Note: the PDK is modified. The flow below ran on IHP SG13G2 with a modified .lib file, in which the cells' delays, pin capacitances and power were randomly rescaled. The results are therefore not those of the original IHP SG13G2. The other PDK files (.lef, .gds, wire RC) are unchanged.

--- src/rtl/sat_counter.sv ---
// Saturating up-counter with a synchronous clear that wins over increment.
module sat_counter #(
  parameter int WIDTH = 8
) (
  input  logic             clk,
  input  logic             reset_n,
  input  logic             inc,
  input  logic             clr,
  output logic [WIDTH-1:0] count
);

  logic [WIDTH-1:0] count_q;
  logic [WIDTH-1:0] count_d;

  always_comb begin
    count_d = count_q;
    if (clr) begin
      count_d = '0;
    end else if (inc && (count_q != '1)) begin
      count_d = count_q + WIDTH'(1);
    end
  end

  always_ff @(posedge clk or negedge reset_n) begin
    if (!reset_n) begin
      count_q <= '0;
    end else begin
      count_q <= count_d;
    end
  end

  assign count = count_q;

endmodule

--- config.mk ---
export PLATFORM = ihp-sg13g2
export DESIGN_NAME = sat_counter
export DESIGN_NICKNAME = d
export VERILOG_FILES = /design/src/rtl/sat_counter.sv
export SDC_FILE = /design/constraint.sdc
export NUM_CORES = 1
export LEC_CHECK = 0
export BUFFER_PORTS_ARGS = -buffer_cell sg13g2_buf_2
export CORE_AREA = 20 20 83 86
export DETAILED_ROUTE_END_ITERATION = 8
export DIE_AREA = 0 0 103 106
export GPL_TIMING_DRIVEN = 0
export LIB_FILES = /design/modified/sg13g2_stdcell_typ_1p20V_25C.lib
export PLACE_DENSITY = 0.44
export SKIP_CTS_REPAIR_TIMING = 1
export SLEW_MARGIN = 20
export SYNTH_ARGS = -nofsm -noshare
export SYNTH_HDL_FRONTEND = slang
export SYNTH_SLANG_ARGS = --single-unit
--- constraint.sdc ---
create_clock -name clk -period 2.8 [get_ports clk]
set_clock_uncertainty 0.15 [all_clocks]
set_input_delay 0.7 -clock clk [delete_from_list [all_inputs] [get_ports clk]]
set_output_delay 0.7 -clock clk [all_outputs]
set_load 0.01 [all_outputs]
--- ihp-sg13g2_excerpts/config.mk ---
# From ihp-sg13g2/config.mk (excerpt)
# The design's config.mk overrides what is set with ?=.
export DONT_USE_CELLS += \
sg13g2_lgcp_1 \
sg13g2_sighold \
sg13g2_slgcp_1 \
sg13g2_dfrbp_2
export MIN_ROUTING_LAYER    ?= Metal2
export MAX_ROUTING_LAYER    ?= Metal5
--- ihp-sg13g2_excerpts/tech.lef ---
# From ihp-sg13g2/lef/sg13g2_tech.lef (excerpt)
LAYER Metal1
  TYPE ROUTING ;
  DIRECTION HORIZONTAL ;
  PITCH 0.42 ;
  WIDTH 0.16 ;
END Metal1
LAYER Metal2
  TYPE ROUTING ;
  DIRECTION VERTICAL ;
  PITCH 0.48 ;
  WIDTH 0.20 ;
END Metal2
LAYER Metal3
  TYPE ROUTING ;
  DIRECTION HORIZONTAL ;
  PITCH 0.42 ;
  WIDTH 0.20 ;
END Metal3
LAYER Metal4
  TYPE ROUTING ;
  DIRECTION VERTICAL ;
  PITCH 0.48 ;
  WIDTH 0.20 ;
END Metal4
LAYER Metal5
  TYPE ROUTING ;
  DIRECTION HORIZONTAL ;
  PITCH 0.42 ;
  WIDTH 0.20 ;
END Metal5
# From ihp-sg13g2/lef/sg13g2_stdcell.lef (excerpt)
SITE CoreSite
  CLASS CORE ;
  SIZE 0.48 BY 3.78 ;
END CoreSite
--- ihp-sg13g2_excerpts/setRC.tcl ---
# From ihp-sg13g2/setRC.tcl (excerpt)
# kohm/um and pF/um, for estimates until the routed wires are extracted.
set_layer_rc -layer Metal2 -resistance 2.53519E-03 -capacitance 1.69121E-04
set_layer_rc -layer Metal3 -resistance 1.54329E-03 -capacitance 1.82832E-04
set_layer_rc -layer Metal4 -resistance 6.31424E-04 -capacitance 1.66454E-04
set_layer_rc -layer Metal5 -resistance 6.84051E-04 -capacitance 8.57431E-05
set_wire_rc -signal -resistance 2.07259E-03 -capacitance 1.73072E-04
set_wire_rc -clock -resistance 2.48603E-03 -capacitance 1.44812E-04
--- ihp-sg13g2_excerpts/modified/cells.lib ---
/* Modified .lib (not the original IHP SG13G2 values) */
/* Excerpt of the modified library that the flow read. It holds, for a selection of cell families,
   the type with the most total area after synthesis of run 1. It also covers part of the worst
   setup path after layout of run 1. Some of that path's arcs have their delay table, with only the
   index points near the path's slews and loads. Of an arc's conditions, only those that set its
   delay on the path are kept. The other tables are samples, cut to their first index points. Other
   cells, attributes and tables are omitted. */
/* /design/modified/sg13g2_stdcell_typ_1p20V_25C.lib (modified) */
library (sg13g2_stdcell_typ_1p20V_25C) {
  delay_model : table_lookup;
  capacitive_load_unit (1,pf);
  leakage_power_unit : "1pW";
  time_unit : "1ns";
  voltage_unit : "1V";
  input_threshold_pct_fall : 50;
  input_threshold_pct_rise : 50;
  nom_voltage : 1.2;
  output_threshold_pct_fall : 50;
  output_threshold_pct_rise : 50;
  slew_lower_threshold_pct_fall : 20;
  slew_lower_threshold_pct_rise : 20;
  slew_upper_threshold_pct_fall : 80;
  slew_upper_threshold_pct_rise : 80;
  power_lut_template (POWER_7x7ds1) {
    variable_1 : input_transition_time;
    variable_2 : total_output_net_capacitance;
  }
  lu_table_template (TIMING_DELAY_7x7ds1) {
    variable_1 : input_net_transition;
    variable_2 : total_output_net_capacitance;
  }
  power_lut_template (passive_POWER_7x1ds1) {
    variable_1 : input_transition_time;
  }
  cell (sg13g2_a21oi_1) {
    area : 9.072;
    cell_leakage_power : 241.546;
    pin (Y) {
      direction : "output";
      function : "!((A1*A2)+B1)";
      internal_power () {
        related_pin : "B1";
        rise_power (POWER_7x7ds1) {
          index_1 ("0.0186, 0.0966, 0.174");
          index_2 ("0.001, 0.0234");
          values ( \
            "0.00163154, 0.00195706", \
            "0.00158829, 0.00177601", \
            "0.00170033, 0.00172032" \
          );
        }
      }
    }
    pin (A1) {
      direction : "input";
      capacitance : 0.00295364;
    }
    pin (A2) {
      direction : "input";
      capacitance : 0.0029885;
    }
    pin (B1) {
      direction : "input";
      capacitance : 0.00282072;
    }
  }
  cell (sg13g2_a21oi_2) {
    area : 14.5152;
    pin (Y) {
      direction : "output";
      function : "!((A1*A2)+B1)";
      timing () {
        related_pin : "B1";
        timing_sense : negative_unate;
        timing_type : combinational;
        when : "(A1 * !A2)";
        cell_rise (TIMING_DELAY_7x7ds1) {
          index_1 ("0.3294, 0.6408");
          index_2 ("0.001, 0.0468");
          values ( \
            "0.100709, 0.302829", \
            "0.128411, 0.393009" \
          );
        }
      }
    }
    pin (A1) {
      direction : "input";
      capacitance : 0.00569678;
    }
    pin (A2) {
      direction : "input";
      capacitance : 0.00595867;
    }
    pin (B1) {
      direction : "input";
      capacitance : 0.00552731;
    }
  }
  cell (sg13g2_and2_1) {
    area : 9.072;
    cell_leakage_power : 286.229;
    pin (X) {
      direction : "output";
      function : "(A*B)";
      timing () {
        related_pin : "A";
        timing_sense : positive_unate;
        timing_type : combinational;
        cell_rise (TIMING_DELAY_7x7ds1) {
          index_1 ("0.0186, 0.0966, 0.174");
          index_2 ("0.001, 0.0234, 0.039");
          values ( \
            "0.078894, 0.160748, 0.212754", \
            "0.1172, 0.200212, 0.252128", \
            "0.142337, 0.226332, 0.278517" \
          );
        }
      }
    }
    pin (A) {
      direction : "input";
      capacitance : 0.00361044;
    }
    pin (B) {
      direction : "input";
      capacitance : 0.00360129;
    }
  }
  cell (sg13g2_buf_2) {
    area : 9.072;
    pin (X) {
      direction : "output";
      function : "A";
      timing () {
        related_pin : "A";
        timing_sense : positive_unate;
        timing_type : combinational;
        cell_rise (TIMING_DELAY_7x7ds1) {
          index_1 ("0.0186, 0.0966");
          index_2 ("0.001, 0.0468, 0.078");
          values ( \
            "0.0538256, 0.121154, 0.163168", \
            "0.0897681, 0.158134, 0.200102" \
          );
        }
      }
    }
    pin (A) {
      direction : "input";
      capacitance : 0.00337885;
    }
  }
  cell (sg13g2_dfrbpq_1) {
    area : 48.9888;
    cell_leakage_power : 699.407;
    pin (Q) {
      direction : "output";
      function : "IQ";
      timing () {
        related_pin : "CLK";
        timing_sense : non_unate;
        timing_type : rising_edge;
        cell_rise (TIMING_DELAY_7x7ds1) {
          index_1 ("0.0186, 0.0966, 0.174");
          index_2 ("0.001, 0.0234");
          values ( \
            "0.184448, 0.261436", \
            "0.228782, 0.306448", \
            "0.259071, 0.336595" \
          );
        }
      }
    }
    pin (CLK) {
      direction : "input";
      capacitance : 0.00337901;
      internal_power () {
        rise_power (passive_POWER_7x1ds1) {
          index_1 ("0.0186, 0.0966");
          values ( \
            "0.00961072, 0.00927463" \
          );
        }
      }
    }
    pin (D) {
      direction : "input";
      capacitance : 0.00173194;
    }
    pin (RESET_B) {
      direction : "input";
      capacitance : 0.00620573;
    }
    ff (IQ,IQN) {
      clear : "RESET_B'";
      clocked_on : "CLK";
      next_state : "D";
    }
  }
  cell (sg13g2_inv_1) {
    area : 5.4432;
    cell_leakage_power : 105.215;
    pin (Y) {
      direction : "output";
      function : "!(A)";
      timing () {
        related_pin : "A";
        timing_sense : negative_unate;
        timing_type : combinational;
        cell_rise (TIMING_DELAY_7x7ds1) {
          index_1 ("0.0186, 0.0966");
          index_2 ("0.001, 0.0234, 0.039");
          values ( \
            "0.0187139, 0.0772562, 0.116605", \
            "0.0362484, 0.115915, 0.156831" \
          );
        }
      }
    }
    pin (A) {
      direction : "input";
      capacitance : 0.00375636;
    }
  }
  cell (sg13g2_mux2_1) {
    area : 18.144;
    cell_leakage_power : 354.728;
    pin (X) {
      direction : "output";
      function : "(!S*A0)+(S*A1)";
      timing () {
        related_pin : "S";
        timing_sense : negative_unate;
        timing_type : combinational;
        when : "(A0 * !A1)";
        cell_rise (TIMING_DELAY_7x7ds1) {
          index_1 ("0.0186, 0.0966");
          index_2 ("0.001, 0.0234");
          values ( \
            "0.0982277, 0.157083", \
            "0.126534, 0.185478" \
          );
        }
      }
    }
    pin (A0) {
      direction : "input";
      capacitance : 0.00261372;
    }
    pin (A1) {
      direction : "input";
      capacitance : 0.00271153;
    }
    pin (S) {
      direction : "input";
      capacitance : 0.00474729;
    }
  }
  cell (sg13g2_nand2_1) {
    area : 7.2576;
    cell_leakage_power : 115.369;
    pin (Y) {
      direction : "output";
      function : "!(A*B)";
    }
    pin (A) {
      direction : "input";
      capacitance : 0.00346312;
    }
    pin (B) {
      direction : "input";
      capacitance : 0.00357374;
    }
  }
  cell (sg13g2_nand2_2) {
    area : 10.8864;
    pin (Y) {
      direction : "output";
      function : "!(A*B)";
      timing () {
        related_pin : "B";
        timing_sense : negative_unate;
        timing_type : combinational;
        cell_fall (TIMING_DELAY_7x7ds1) {
          index_1 ("0.0966, 0.174");
          index_2 ("0.001, 0.0468");
          values ( \
            "0.0676795, 0.200781", \
            "0.083457, 0.23801" \
          );
        }
      }
    }
    pin (A) {
      direction : "input";
      capacitance : 0.00670994;
    }
    pin (B) {
      direction : "input";
      capacitance : 0.00685576;
    }
  }
  cell (sg13g2_nand4_1) {
    area : 10.8864;
    pin (Y) {
      direction : "output";
      function : "!(A*B*C*D)";
      timing () {
        related_pin : "D";
        timing_sense : negative_unate;
        timing_type : combinational;
        cell_fall (TIMING_DELAY_7x7ds1) {
          index_1 ("0.0186, 0.0966, 0.174");
          index_2 ("0.001, 0.0234");
          values ( \
            "0.0978884, 0.30785", \
            "0.128377, 0.342182", \
            "0.14927, 0.369854" \
          );
        }
      }
    }
    pin (A) {
      direction : "input";
      capacitance : 0.00344524;
    }
    pin (B) {
      direction : "input";
      capacitance : 0.00361241;
    }
    pin (C) {
      direction : "input";
      capacitance : 0.00363488;
    }
    pin (D) {
      direction : "input";
      capacitance : 0.00359921;
    }
  }
  cell (sg13g2_nor2_1) {
    area : 7.2576;
    cell_leakage_power : 168.335;
    pin (Y) {
      direction : "output";
      function : "!(A+B)";
      timing () {
        related_pin : "A";
        timing_sense : negative_unate;
        timing_type : combinational;
        cell_rise (TIMING_DELAY_7x7ds1) {
          index_1 ("0.0186, 0.0966, 0.174");
          index_2 ("0.001, 0.0234, 0.039");
          values ( \
            "0.04027, 0.166, 0.252188", \
            "0.0629862, 0.195878, 0.282356", \
            "0.0753293, 0.221948, 0.309529" \
          );
        }
      }
      internal_power () {
        related_pin : "B";
        rise_power (POWER_7x7ds1) {
          index_1 ("0.0186, 0.0966, 0.174");
          index_2 ("0.001, 0.0234, 0.039");
          values ( \
            "0.0019538, 0.00231924, 0.00232143", \
            "0.00188083, 0.00209769, 0.00212875", \
            "0.00201561, 0.00207834, 0.00209499" \
          );
        }
      }
    }
    pin (A) {
      direction : "input";
      capacitance : 0.00367922;
    }
    pin (B) {
      direction : "input";
      capacitance : 0.00353206;
    }
  }
  cell (sg13g2_o21ai_1) {
    area : 9.072;
    cell_leakage_power : 124.107;
    pin (Y) {
      direction : "output";
      function : "!((A1+A2)*B1)";
      timing () {
        related_pin : "A1";
        timing_sense : negative_unate;
        timing_type : combinational;
        cell_rise (TIMING_DELAY_7x7ds1) {
          index_1 ("0.0186, 0.0966");
          index_2 ("0.001, 0.0234, 0.039");
          values ( \
            "0.0675099, 0.225863, 0.334294", \
            "0.0963018, 0.258592, 0.367309" \
          );
        }
      }
    }
    pin (A1) {
      direction : "input";
      capacitance : 0.0034727;
    }
    pin (A2) {
      direction : "input";
      capacitance : 0.00344082;
    }
    pin (B1) {
      direction : "input";
      capacitance : 0.00330592;
    }
  }
  cell (sg13g2_xnor2_1) {
    area : 14.5152;
    cell_leakage_power : 321.366;
    pin (Y) {
      direction : "output";
      function : "!(A^B)";
      timing () {
        related_pin : "A";
        timing_sense : non_unate;
        timing_type : combinational;
        cell_rise (TIMING_DELAY_7x7ds1) {
          index_1 ("0.0186, 0.0966, 0.174");
          index_2 ("0.001, 0.0234");
          values ( \
            "0.0538521, 0.184551", \
            "0.0811184, 0.216397", \
            "0.0980567, 0.243903" \
          );
        }
      }
    }
    pin (A) {
      direction : "input";
      capacitance : 0.00781429;
    }
    pin (B) {
      direction : "input";
      capacitance : 0.00707275;
    }
  }
}
# results with the modified .lib
Word level (Yosys, flattened, before mapping). Cells that the tools add are included.

Bits in registers: 8. Input port bits: 4. Word-level logic and storage cells: 7.

$add $sub $neg: 1. Eq/ne operators: 1. Multiplexer cells: 2. Reduce and logical (&&, ||, !) cells: 2.

Operators with widths (number): $mux 8 (2); $add 8x1->8 const B (1); $ne 8x8->1 const B (1); $reduce_bool 2->1 (1); $logic_and 1x1->1 (1).

Longest topological paths before layout. Gate-level depths: netlist of run 1.

Depth in word-level cells: 4. Depth in mapped cells: 4.

Worst setup path after synthesis of run 1. OpenSTA, ideal clock, no wires.

Path kind: input to register. Start point: in inc. End point: reg count_q[4] (netlist: count[4]). Arrival: 1287 ps. Setup slack: 1225 ps. Stages on the path: 4. Path buffers: 0. Path through: nand4_1 -> a21oi_2 -> nand2_2 -> mux2_1.

Longest elaborated chain between the ends: 2.

Ends and longest elaborated chain: start: declaration (line 7) `input logic inc,`; $logic_and 1x1->1 (line 19) `end else if (inc && (count_q != '1)) begin`; $reduce_bool 2->1 (no line); end signal: assignment (line 28) `count_q <= count_d;`; end: declaration (line 12) `logic [WIDTH-1:0] count_q;`.

Every way passes these cells. A chain may end at the register's enable or synchronous reset.

Final worst setup path of run 1. Ends and elaborated chain as after synthesis.

Use of the excerpt's cells after synthesis of run 1.
Instances and area: dfrbpq_1 (number 8, area of all instances 391.9 µm²); nor2_1 (number 8, area of all instances 58.1 µm²); a21oi_1 (number 4, area of all instances 36.3 µm²); mux2_1 (number 2, area of all instances 36.3 µm²); nand2_1 (number 4, area of all instances 29.0 µm²); and2_1 (number 2, area of all instances 18.1 µm²); a21oi_2 (number 1, area of all instances 14.5 µm²); xnor2_1 (number 1, area of all instances 14.5 µm²); inv_1 (number 2, area of all instances 10.9 µm²); nand2_2 (number 1, area of all instances 10.9 µm²); nand4_1 (number 1, area of all instances 10.9 µm²); o21ai_1 (number 1, area of all instances 9.1 µm²); other types (5) (number 8, area of all instances 79.8 µm²); all cells (number 43, area of all instances 720.3 µm²).

Worst setup path after layout of run 1, arc by arc. Extracted parasitics: loads include the wires, and delays are computed at the effective capacitance, not at the whole load.

Path kind: input to register. Input arrival: 0.7000 ns.

Arc by arc: buf_2 (timing arc A to X, edges rise to rise, wire delay to the input 0.0000 ns, input slew 0.0001 ns, fanout 3, load 0.0135 pF, arc delay 0.0635 ns, arrival at the output 0.7636 ns); nand4_1 (timing arc D to Y, edges rise to fall, wire delay to the input 0.0001 ns, input slew 0.0357 ns, fanout 4, load 0.0231 pF, arc delay 0.3125 ns, arrival at the output 1.0761 ns); a21oi_2 (timing arc B1 to Y, edges fall to rise, wire delay to the input 0.0002 ns, input slew 0.3322 ns, fanout 3, load 0.0253 pF, arc delay 0.2083 ns, arrival at the output 1.2846 ns); nand2_2 (timing arc B to Y, edges rise to fall, wire delay to the input 0.0004 ns, input slew 0.1705 ns, fanout 1, load 0.0062 pF, arc delay 0.1001 ns, arrival at the output 1.3851 ns); mux2_1 (timing arc S to X, edges fall to rise, wire delay to the input 0.0000 ns, input slew 0.0666 ns, fanout 1, load 0.0023 pF, arc delay 0.1190 ns, arrival at the output 1.5041 ns).

Arrival: 1.5041 ns. Required time: 2.6711 ns. Setup slack: 1.1669 ns.

# results with the modified .lib
==> impl_results.md, run 1 <==
* Status: completed
* Well-Tap Cells at 0
* First-pass GRT wire length at 2.268 mm
* CP Launch Type: primary input
* Share of layout cells above drive strength 1 at 28.07%
* Crit Path Class: primary input to flip-flop
* Core area at 3774 sq um
* DRT antenna net count at 0
* Placement Cell Area at 820.1 sq um
* Crit path buf inv count at 1
* Final wirelength at 1.386 mm
* Netlist Area Pre-Place at ~700 sq um
* Combinational Power Share at 4.2%
* Crit path DAT at about 1500 ps
* RSZ-0062 raised after global routing: no
* Vias in the first global route at 351
* Antenna cells at 0
* Initial antenna violation count at 0
* Int Power at 152.9 uW
* CP cell instances: buf_2, nand4_1, a21oi_2, nand2_2, mux2_1
* Worst Tran Pin Value at 332.2 ps
* Post-synth top area share at 54.41%
* Drt initial violations at 15
* Storage cell area at 391.9 sq um
* Main area contributors after synthesis: dfrbpq_1 54%, nor2_1 8.1%, a21oi_1 5.0%, mux2_1 5.0%, nand2_1 4.0%
* # rows at 16
* Chip Height at 106 um
* Starting Density at a little under a fifth
* Design Power at 188.2 uW
* Worst path depth at 5
* PortBufs at 11
* Dpl hpwl at about 1.1 mm
* Root Buffer: buf_2
* Synthesis-to-layout area growth at 17.63%
* Net Sw Frac at 18.58%
* Min Tclk post-route at between 1500 and 2000 ps
* H-tree depth at 1
* Routability cong. at 0.4963
* Max-Cap Viols at 0
* DR WL Metal4 at 0 um
* Power Dens Cells at 222.1 nW/um^2
* Critical path startpoint: inc
* Synth cell types at 17
* All-layer global routing usage at 2.013%
* Post-layout nets at 63
* Die Footprint at approximately 11000 sq um
* Final core occ at about 22%
* DRT Metal2 WL at 674 um
* Synthesized instance count at 43
* Clock tree buffer depth at 2
* Switch Pwr at 34.96 uW
* Worst vdd ir at 0.6529 mV
* Setup-failing EPs final at 0
* Slowest stage delay, CP at 310 ps
* Max FFs per register at 8
* R2r setup slk at about 1500 ps
* Die span in x at 103 um
* Slowest CP cell: nand4_1
* Wire per inst at 24.32 um
* DRC violations left at 0
* TritonRoute pass-1 iters at 2
* Seq/Total Area, Yosys at 54.41%
* Leakage power at 0.2748 uW
* Sequential share of power at between 70% and 80%
* Synth warn at 1
* Pins Over Slew Limit at 0
* FF-to-FF Start: count[2]$_DFFE_PN0P_
* Area occupied by multi-input gates at 317.5 sq um
* Grt total ovfl at 0
* Crit path capture type: flip-flop
* CTS clock-pin slew for the worst setup and hold paths at 50 ps
* Setup TNS at 0 ps
* Worst Reg-to-Reg Cells at 4
* CTS tree: done
* Largest net degree at the start of global routing at 9
* Via count at ~330
* Mapped Nets at 47
* Mapped Avg Cell Area at 16.75 sq um
* Max-fanout violation count at 0
* Max FO, Critical Path at 4
* I/O pin count at 12
* Min Hold Slack at 242.6 ps
* Clk sink count at 8
* Clock share of power at 22.6%
* Top Family by Delay on Critical Path: simple AND/OR/NAND/NOR gates
* CP required at between 2000 and 3000 ps
* Relative slew margins at 86.75%
* CP endpoint: count[4]$_DFFE_PN0P_
* Worst-Skew Late Latency at 150 ps
* Fmax at 0.6123 GHz
* TritonCTS buffer count at 3
* Final hold violation count at 0
* Synthesis-stage register bit count at 8
* Layout fillers at 275
* Period utilization at between 50% and 60%
* RR Endpoint: count[4]$_DFFE_PN0P_
* Vias per cell at 5.825
* Hold WC Path Type: flip-flop to flip-flop
* Routed Metal3 length at between 700 and 800 um
* Yosys top cell by area: dfrbpq_1
* Finished layout cell area at 847.3 sq um
==> cells in the mapped netlist, drive strengths merged <==
cell type / count
dfrbpq: 8
nor2: 8
a21oi: 5
nand2: 5
nor3: 3
and2: 2
inv: 2
mux2: 2
nand3: 2
and4: 1
nand4: 1
nor2b: 1
nor4: 1
o21ai: 1
xnor2: 1
==> per-stage QoR <==
| step | worst slack (ps) | instances |
|---|---|---|
| 2_1_floorplan | 1225 | 43 |
| 3_3_place_gp | 1032 | 54 |
| 3_5_place_dp | 1000 | 54 |
| 4_1_cts | 1168 | 57 |
| 5_1_grt | 1107 | 57 |
| 6_report | 1167 | 57 |
==> power groups by stage <==
stage | clock network, uW | registers [uW] | logic, uW
3_3_place_gp | 0 | 140 | 8.41
5_1_grt | 48.0 | 138 | 9.38
6_report | 42.5 | 138 | 7.96
2_1_floorplan | 0 | 140 | 2.20
3_5_place_dp | 0 | 140 | 8.42
4_1_cts | 44.8 | 138 | 8.45
==> per-layer routing <==
| metal | share of wire [%] | global-route usage, % | up-vias |
|---|---|---|---|
| Metal5 | 0 | 0 | - |
| Metal4 | 0 | 0 | 0 |
| Metal3 | 51 | 3.950 | 0 |
| Metal2 | 49 | 4.092 | 148 |
| Metal1 | - | - | 184 |
==> worst register-to-register path, stage delays in order, from the launching register on <==
cell	delay, ps
dfrbpq_1	280
nand4_1	350
a21oi_2	210
nand2_2	100
mux2_1	120
==> worst min path at each step <==
| stage | start | cells after the start | slack, ps | endpoint |
|---|---|---|---|---|
| 3_3_place_gp | count[2]$_DFFE_PN0P_ | 2 | 230 | count[2]$_DFFE_PN0P_ |
| 4_1_cts | count[2]$_DFFE_PN0P_ | 2 | 250 | count[2]$_DFFE_PN0P_ |
| 6_report | count[7]$_DFFE_PN0P_ | 2 | 240 | count[7]$_DFFE_PN0P_ |
| 5_1_grt | count[7]$_DFFE_PN0P_ | 2 | 280 | count[7]$_DFFE_PN0P_ |
| 3_5_place_dp | count[2]$_DFFE_PN0P_ | 2 | 230 | count[2]$_DFFE_PN0P_ |
| 2_1_floorplan | count[7]$_DFFE_PN0P_ | 2 | 220 | count[7]$_DFFE_PN0P_ |
==> cell type report <==
cell class                 instances  share of cell area [%]
clock buffer                       3                   3.212
inverter                           2                   1.285
multi-input combinational         33                   37.47
sequential                         8                   46.25
timing repair buffer              11                   11.78
==> cells in the final DEF (no fill, tap or decap), drive strengths merged, types with 2 or more instances in the layout <==
master | Yosys | layout
buf | 0 | 14
nand3 | 2 | 2
and2 | 2 | 2
mux2 | 2 | 2
nor3 | 3 | 3
inv | 2 | 2
nand2 | 5 | 5
a21oi | 5 | 5
nor2 | 8 | 8
dfrbpq | 8 | 8
==> logic make-up (layout without fill, tap and decap cells) <==
logic type,Yosys count,in the layout,share of synthesized area (%)
simple gates,24,24,28.72
flops,8,8,54.41
compound gates,6,6,8.312
mux,2,2,5.038
buf+inv,2,16,1.511
xor+xnor,1,1,2.015
No activity file was read; power rests on OpenSTA's default activity.
==> run 2: changes to the inputs <==
ABC_AREA = 1   (was not set)
PLACE_DENSITY = 0.48   (was 0.44)
clock period = 1.45 ns   (was 2.8 ns; I/O delays follow)
# results with the modified .lib
==> impl_results.md, run 2 <==
* Status: completed
* Drt initial violations at 11
* Setup TNS at 0 ps
* Max-fanout violation count at 0
* Clock tree buffer depth at 2
* DRC violations left at 0
* # rows at 16
* Mapped Nets at 64
* CP required at around 1300 ps
* Die span in x at 103 um
* CTS clock-pin slew for the worst setup and hold paths at 60 ps
* Simple-gate portion of the synthesized area at 28.13%
* Initial antenna violation count at 0
* Dpl hpwl at 1.207 mm
* Largest family of logic cells by synthesized area: simple AND/OR/NAND/NOR gates
* Max FFs per register at 8
* Slowest CP cell: dfrbpq_2
* Wire per inst at a little under 20 um
* Worst Tran Pin Value at approximately 190 ps
* Period utilization at 97.52%
* Root Buffer: buf_2
* Synthesis-stage register bit count at 8
* PortBufs at 11
* Design Power at just over 400 uW
* Power Dens Cells at roughly 380 nW/um^2
* Antenna cells at 0
* Main area contributors after synthesis: dfrbpq_1 47%, nor2_1 11%, a21oi_1 9.9%, inv_1 9.2%, nor3_1 6.6%
* Synth warn at 1
* Netlist Area Pre-Place at 825.6 sq um
* Post-layout nets at 91
* Yosys top cell by area: dfrbpq_1
* Post-synthesis xor/xnor area fraction at 0%
* Seq/Total Area, Yosys at 47.47%
* Max FO, Critical Path at 8
* Worst-Skew Late Latency at ~150 ps
* Min Tclk post-route at 1414 ps
* TritonCTS buffer count at 3
* Compound-cell area share of the yosys netlist at 11.65%
* Synthesized instance count at 60
* Switch Pwr at 96.78 uW
* Grt total ovfl at 0
* First-pass GRT wire length at 2.563 mm
* Chip Height at 106 um
* Routability cong. at between 0.4 and 0.5
* Most frequent cells in the layout: 14 x inv_1, 14 x buf_2, 11 x nor2_1
* Layout fillers at around 270
* Vias per cell at 5.000
* Slowest stage delay, CP at 260 ps
* Relative slew margins at between 90 and 100%
* Starting Density at 21.88%
* Post-synth top area share at 47.47%
* Final hold violation count at 0
* Top Family by Delay on Critical Path: simple AND/OR/NAND/NOR gates
* CP Launch Type: flip-flop
* I/O pin count at 12
* Die Footprint at ~11000 sq um
* Sequential share of power at 66.8%
* Largest net degree at the start of global routing at 9
* H-tree depth at 1
* Leakage power at 0.2557 uW
* CTS tree: done
* Setup-failing EPs final at 0
* Pins Over Slew Limit at 0
* Crit Path Class: flip-flop to flip-flop
* Crit path DAT at 1280 ps
* Clk sink count at 8
* Synth cell types at 12
* Clock share of power at a little over a fifth
* Well-Tap Cells at 0
* Max-Cap Viols at 0
* Mapped Avg Cell Area at approximately 14 sq um
* Core area at 3774 sq um
* TritonRoute pass-1 iters at 3
* Final wirelength at 1.689 mm
* Worst vdd ir at ~3.1 mV
* Net Sw Frac at 23.37%
* Crit path capture type: flip-flop
* All-layer global routing usage at 2.273%
* RSZ-0062 raised after global routing: yes
* Prevailing post-synth register cell: dfrbpq_1
* Hold WC Path Type: flip-flop to flip-flop
* Synthesis-to-layout area growth at 30.33%
* DRT antenna net count at 0
* Most frequent cell after synthesis: inv_1
* Vias in the first global route at 462
* Int Power at around 320 uW
* Fmax at 0.7072 GHz
* Mux cell area share after synthesis at 0%
* Synth top cells by count: 14 x inv_1, 12 x nor2_1, 9 x a21oi_1, 8 x dfrbpq_1, 6 x nor3_1
* Via count at 425
* CP cell instances: nand2_2, nor3_2, nand2_2, nor3_2, a21oi_2, buf_4, buf_8, a21oi_2, inv_1, nor2_1
* Share of layout cells above drive strength 1 at around a third
* Crit path buf inv count at 3
* Combinational Power Share at about an eighth
==> run 2: cell count changes after synthesis, sizes merged, moves of 2 or more <==
| cell | before | now |
|---|---|---|
| buf | 0 | 2 |
| nand2 | 5 | 3 |
| mux2 | 2 | 0 |
| inv | 2 | 14 |
| a21oi | 5 | 10 |
| nor2 | 8 | 12 |
| and2 | 2 | 0 |
| nand3 | 2 | 0 |
| nor3 | 3 | 8 |
==> run 2: final cells by class <==
type	count	area, sq um	area share [%]
Timing Repair Buffer	22	196.0	18.21
Buffer	2	29.03	2.698
Sequential cell	8	397.4	36.93
Multi-Input combinational cell	36	350.2	32.55
Clock buffer	3	27.22	2.530
Inverter	14	76.20	7.083
==> run 2: final timing paths <==
path / from / end / slack [ps] / depth (start not counted)
min reg2reg: count[6]$_DFFE_PN0P_ / count[6]$_DFFE_PN0P_ / 200 / 2
max in group asynchronous: reset_n / count[0]$_DFFE_PN0P_ / 770 / 1
min in group asynchronous: reset_n / count[5]$_DFFE_PN0P_ / 350 / 1
max reg2reg: count[1]$_DFFE_PN0P_ / count[4]$_DFFE_PN0P_ / 40 / 10
min: count[6]$_DFFE_PN0P_ / count[6]$_DFFE_PN0P_ / 200 / 2
max: count[1]$_DFFE_PN0P_ / count[4]$_DFFE_PN0P_ / 40 / 10
==> run 2: tightest hold or removal path, delay by kind of cell, from the launching register on <==
family | cells | cell delay, ps
flops | 1 | 230
compound gates | 1 | 50
simple gates | 1 | 30
==> run 2: logic make-up (layout without fill, tap and decap cells) <==
family,Yosys count,after routing
buffers and inverters,16,41
flip-flops,8,8
AO/OA/AOI/OAI,10,10
AND/OR/NAND/NOR,26,26
==> run 2: power by group through the flow <==
stage / clock network [uW] / registers [uW] / logic, uW
2_1_floorplan: 0 / 280 / 22.5
3_3_place_gp: 0 / 279 / 39.5
3_5_place_dp: 0 / 279 / 41.0
4_1_cts: 88.2 / 275 / 41.1
5_1_grt: 96.0 / 278 / 57.2
6_report: 87.0 / 277 / 50.3
==> run 2: routing by layer <==
layer / GRT usage (%) / wire length, um
Metal5: 0 / 0
Metal4: 0 / 0
Metal3: 4.279 / 775
Metal2: 4.874 / 913
==> run 2: stage by stage <==
step	setup slack (ps)	utilization (%)	std cells	instance area, sq um	hold WS (ps)
floorplan	140.9	-	60	825.6	196.6
global placement	37.64	24.52	71	925.3	185.6
detailed placement	-89.30	24.90	73	939.9	192.9
CTS	-121.2	25.62	76	967.1	210.4
global route	-50.01	28.51	85	1076	242.6
finish	35.93	28.51	85	1076	204.0
